`config.mk`:
```
export PLATFORM = ihp-sg13g2
export DESIGN_NAME = pc_ras_unit
export DESIGN_NICKNAME = d
export VERILOG_FILES = /design/src/rtl/pc_pkg.sv /design/src/rtl/pc_ras.sv /design/src/rtl/pc_ras_unit.sv
export SDC_FILE = /design/constraint.sdc
export NUM_CORES = 1
export LEC_CHECK = 0
export BUFFER_PORTS_ARGS = -buffer_cell sg13g2_buf_4
export CAP_MARGIN = 20
export CORE_MARGIN = 22
export CORE_UTILIZATION = 50
export DETAILED_ROUTE_END_ITERATION = 10
export GPL_TIMING_DRIVEN = 0
export HOLD_SLACK_MARGIN = 0.06
export PLACE_DENSITY = 0.7
export SLEW_MARGIN = 15
export SYNTH_ARGS = -nofsm -noshare
export SYNTH_HDL_FRONTEND = slang
export SYNTH_SLANG_ARGS = --single-unit
```
`constraint.sdc`:
```
create_clock -name clk -period 2.2 [get_ports clk]
set_input_delay 0.55 -clock clk [delete_from_list [all_inputs] [get_ports clk]]
set_output_delay 0.55 -clock clk [all_outputs]
set_load 0.01 [all_outputs]
```
`src/rtl/pc_pkg.sv`:
```
// pc_pkg: shared command encoding and priority decode for the program counter.
package pc_pkg;
  localparam int ADDR_W_DEF = 13;
  typedef enum logic [2:0] {CMD_NONE, CMD_INC, CMD_LOAD, CMD_CALL, CMD_RET} cmd_e;
  function automatic cmd_e decode_cmd(input logic stall, input logic ret, input logic call,
                                      input logic load, input logic inc);
    return stall ? CMD_NONE : ret ? CMD_RET : call ? CMD_CALL : load ? CMD_LOAD :
           inc ? CMD_INC : CMD_NONE;
  endfunction
endpackage

```
`src/rtl/pc_ras.sv`:
```
// pc_ras: return-address LIFO; storage is unreset, only the count resets.
module pc_ras #(
  parameter int ADDR_W = 13,
  parameter int STACK_DEPTH = 8,
  localparam int CW = $clog2(STACK_DEPTH + 1),
  localparam int IW = $clog2(STACK_DEPTH)
) (
  input  logic              clk,
  input  logic              rst_n,
  input  logic              push_i,
  input  logic              pop_i,
  input  logic [ADDR_W-1:0] data_i,
  output logic [ADDR_W-1:0] data_o,
  output logic [CW-1:0]     count_o,
  output logic              full_o,
  output logic              empty_o
);
  logic [ADDR_W-1:0] mem_q [STACK_DEPTH];
  logic [CW-1:0] count_q, count_d;
  logic [IW-1:0] top_idx, wr_idx;
  assign full_o  = count_q == CW'(STACK_DEPTH);
  assign empty_o = count_q == '0;
  assign count_o = count_q;
  assign wr_idx  = IW'(count_q);
  assign top_idx = IW'(count_q - CW'(1));
  assign data_o  = mem_q[top_idx];
  always_comb count_d = (push_i && !full_o) ? count_q + CW'(1) :
                        (pop_i && !empty_o) ? count_q - CW'(1) : count_q;
  always_ff @(posedge clk)
    if (push_i && !full_o) mem_q[wr_idx] <= data_i;
  always_ff @(posedge clk or negedge rst_n)
    if (!rst_n) count_q <= '0;
    else count_q <= count_d;
endmodule

```
`src/rtl/pc_ras_unit.sv`:
```
// pc_ras_unit: program counter with call/return stack, stall and sticky stack errors.
module pc_ras_unit
  import pc_pkg::*;
#(
  parameter int ADDR_W = ADDR_W_DEF,
  parameter int STACK_DEPTH = 8,
  parameter logic [ADDR_W-1:0] RESET_VEC = '0
) (
  input  logic                               clk,
  input  logic                               rst_n,
  input  logic                               stall,
  input  logic                               inc,
  input  logic                               load_en,
  input  logic [ADDR_W-1:0]                  load_addr,
  input  logic                               call_en,
  input  logic                               ret_en,
  input  logic                               clear_err,
  output logic [ADDR_W-1:0]                  pc,
  output logic [$clog2(STACK_DEPTH+1)-1:0]   stack_count,
  output logic                               stack_full,
  output logic                               stack_empty,
  output logic                               overflow_err,
  output logic                               underflow_err
);
  cmd_e cmd;
  logic [ADDR_W-1:0] pc_q, pc_d, pc_inc, top;
  logic ovf_q, ovf_d, udf_q, udf_d, push, pop, clr;
  assign cmd    = decode_cmd(stall, ret_en, call_en, load_en, inc);
  assign pc_inc = pc_q + ADDR_W'(1);
  assign push   = cmd == CMD_CALL && !stack_full;
  assign pop    = cmd == CMD_RET && !stack_empty;
  assign clr    = clear_err && !stall;
  pc_ras #(.ADDR_W(ADDR_W), .STACK_DEPTH(STACK_DEPTH)) u_ras (
    .clk(clk), .rst_n(rst_n), .push_i(push), .pop_i(pop), .data_i(pc_inc),
    .data_o(top), .count_o(stack_count), .full_o(stack_full), .empty_o(stack_empty)
  );
  // A blocked call/ret leaves pc alone; the error set outranks a same-cycle clear.
  always_comb begin
    pc_d  = pop ? top : push ? load_addr : cmd == CMD_LOAD ? load_addr :
            cmd == CMD_INC ? pc_inc : pc_q;
    ovf_d = (cmd == CMD_CALL && stack_full) || (ovf_q && !clr);
    udf_d = (cmd == CMD_RET && stack_empty) || (udf_q && !clr);
  end
  always_ff @(posedge clk or negedge rst_n)
    if (!rst_n) begin
      pc_q  <= RESET_VEC;
      ovf_q <= 1'b0;
      udf_q <= 1'b0;
    end else begin
      pc_q  <= pc_d;
      ovf_q <= ovf_d;
      udf_q <= udf_d;
    end
  assign pc            = pc_q;
  assign overflow_err  = ovf_q;
  assign underflow_err = udf_q;
endmodule

```
==> results.cfg <==
[route]
post_drt_wl_per_cell_um = 32.5
drtIter0Drc = 369
route.vias.total = 5242
wl_mm = 26.7
drtPass1Iterations = 5
drtAntennaViolNets = 0
drc_errors = 0
via_per_inst = 6.38

[final_layout]
layout-drive-gt1-share = 0.139
diodes = 0
area_growth_pct = 28.8
nets = 839
layout_commonest_cell = dfrbpq_1
mostFrequentLayoutCells = dfrbpq_1, tiehi, nand2_1

[yosys]
synth_top_area_share = 0.551
syn-instance-count = 584
yosys.area.top_type = dfrbpq_1
yosysWarnings = 1
synth_seq_area_share = 0.551
ys_ff_latch = 123
synth_cell_types = 31
synth_area_leaders = dfrbpq_1, o21ai_1, mux4_1
syn_area_per_cell_um2 = 18.7
syn-cell-area_um2 = 10900

[run]
max_cap_violations = 0

[setup_path]
cp.required_ps = 1650
crit_chain = buf_2, buf_1, nor3_1, nand2_1, inv_1, buf_4
slowest_stage = nor3_1
timing.rr.start = u_ras.count_o[1]$_DFFE_PN0P_
cp-start-kind = register
worstPathArrival_ps = 1470
cp-endpoint = stack_full
cpPeakStageDelay_ps = 250
cp.depth = 6
rrSetupSlack_ps = 210
crit_family = buffers and inverters
crit_type = reg -> out
worst_r2r_endpoint = pc[4]$_DFFE_PN0P_
r2r_cells = 9
cp-end-kind = output port
path_buf_inv = 4
path_max_fanout = 8
cp-startpoint = u_ras.count_o[0]$_DFFE_PN0P_

[floorplan]
start_util = 0.517
core_um2 = 21200
die_area_um2 = 36800
io_pins = 42
rows = 38
die_y_um = 192
nWellTaps = 0
fp.dieW_um = 192

[pwr]
p_leak_nw = 549
pwr-share-clk = 0.286
p_sw_mw = 2.71
p_comb_frac = 0.266
power_frac_seq = 0.448
ir_drop_mv = 7.09
p_sw_frac = 0.257
p_int_mw = 7.84
power_density_nw_per_um2 = 749

[timing]
rsz0062_at_grt = no
slew_viol_final = 0
whs_ps = 282
hold_violations = 0
clock_skew_ps = 7.21
drv_fanout = 1
setup_viol = 0
period_minus_slack_ps = 2020
tns_ps = 0
timing.final.crit_share = 0.917
slew_headroom = 0.789
tightest_slew_ps = 530
fmax_mhz = 496

[clock_tree]
cts_tree = built
cts_resized = 0
cts-htree-levels = 5
cts_setup_buffers = 0
clock-root-buffer = buf_8
cts_inserted_buffers = 49
worstSkewPairLatency_ps = 370
cts-hold-fix-buffers = 0
clockBufferDepth = 3
path_clk_slew_ps = 20
cts_num_sinks = 123

[global_route]
grt_max_degree = 17
grt_first_pass_wirelength_mm = 39.7
antenna_found_initial = 0
grt_overflow = 0
grt_pass1_vias = 5221
grtUsageTotal = 0.0979

[run_status]
status = finished with violations
violations = fanout limit

[placed_design]
io_buffers = 40
place_congestion = 0.510
post-dp-hpwl_mm = 19.6

[worst_hold_path]
hold_path.class = reg -> reg
## flip-flops by register name, summed over array words and instances, names as in the netlist
signal and count:
pc 13, overflow_err 1, u_ras.mem_q 104, u_ras.count_o 4, underflow_err 1
## synthesized netlist by cell type (all sizes together)
library cell	count
nand2b	4
a221oi	2
nand3	15
nor2	34
o21ai	91
and4	2
buf	53
inv	9
a22oi	23
and2	6
a21oi	32
nand3b	3
mux2	18
a21o	1
nor2b	9
dfrbpq	123
mux4	21
xor2	7
or2	3
and3	2
nor4	3
nand4	5
nor3	9
tiehi	1
xnor2	15
nand2	93
## worst register-to-register path, stage delays in order (launching register included)
cell and delay [ps]:
dfrbpq_1 180, buf_2 120, buf_2 120, buf_1 310
buf_1 240, buf_1 330, mux4_1 270, mux2_1 140
a22oi_1 100, o21ai_1 60
## metal layers
layer | share of wire | global-route usage | up-vias | wire, µm
Metal1 | - | - | 2536 | -
Metal2 | 0.50 | 0.252 | 2502 | 13300
Metal3 | 0.44 | 0.150 | 199 | 11700
Metal4 | 0.062 | 0.00233 | 5 | 1650
Metal5 | 0.0013 | 0 | - | 34
## worst min path at each step
stage | start | to | slack [ps] | cells after the start
floorplan | u_ras.mem_q[0][1]$_DFFE_PP_ | u_ras.mem_q[0][1]$_DFFE_PP_ | 260 | 2
global placement | u_ras.mem_q[2][3]$_DFFE_PP_ | u_ras.mem_q[2][3]$_DFFE_PP_ | 270 | 2
detailed placement | u_ras.mem_q[4][12]$_DFFE_PP_ | u_ras.mem_q[4][12]$_DFFE_PP_ | 280 | 2
CTS | u_ras.mem_q[4][12]$_DFFE_PP_ | u_ras.mem_q[4][12]$_DFFE_PP_ | 280 | 2
global route | u_ras.mem_q[4][12]$_DFFE_PP_ | u_ras.mem_q[4][12]$_DFFE_PP_ | 290 | 2
finish | u_ras.mem_q[0][5]$_DFFE_PP_ | u_ras.mem_q[0][5]$_DFFE_PP_ | 280 | 2
## stage by stage
stage / instance area, µm² / setup slack (ps) / std cells / util / total power [mW]
3_5_place_dp: 12600 / -77.9 / 767 / 0.593 / 7.49
4_1_cts: 14100 / 43.4 / 821 / 0.665 / 10.5
5_1_grt: 14100 / 55.7 / 821 / 0.666 / 10.9
6_report: 14100 / 183 / 821 / 0.666 / 10.5
2_1_floorplan: 11700 / 684 / 687 / - / 6.46
3_3_place_gp: 12300 / 229 / 727 / 0.579 / 7.28
## power by group through the flow
stage / Combinational [mW] / Clock [mW] / Sequential (mW)
3_3_place_gp: 2.58 / 0 / 4.70
4_1_cts: 2.78 / 3.02 / 4.72
5_1_grt: 3.02 / 3.12 / 4.79
6_report: 2.80 / 3.02 / 4.73
3_5_place_dp: 2.75 / 0 / 4.74
2_1_floorplan: 1.81 / 0 / 4.65
## logic make-up after synthesis
kind of cell              Yosys count  share of synthesized area
buffers and inverters              62                     0.0456
xor gates and xnor gates           22                     0.0292
DFF                               123                      0.551
AOI/OAI and AO/OA                 149                      0.129
other                               1                   0.000664
and+or+nand+nor                   188                      0.142
muxes                              39                      0.103
## area by class of cell
class	count	area, µm²
Clock inverter	5	27.2
Sequential cell	123	6030
Timing Repair Buffer	80	873
Multi-Input combinational cell	398	4400
Tie cell	104	755
Buffer	53	450
Fill cell	992	7080
Clock buffer	49	1500
Inverter	9	49.0
(Power assumes the default switching activity.)
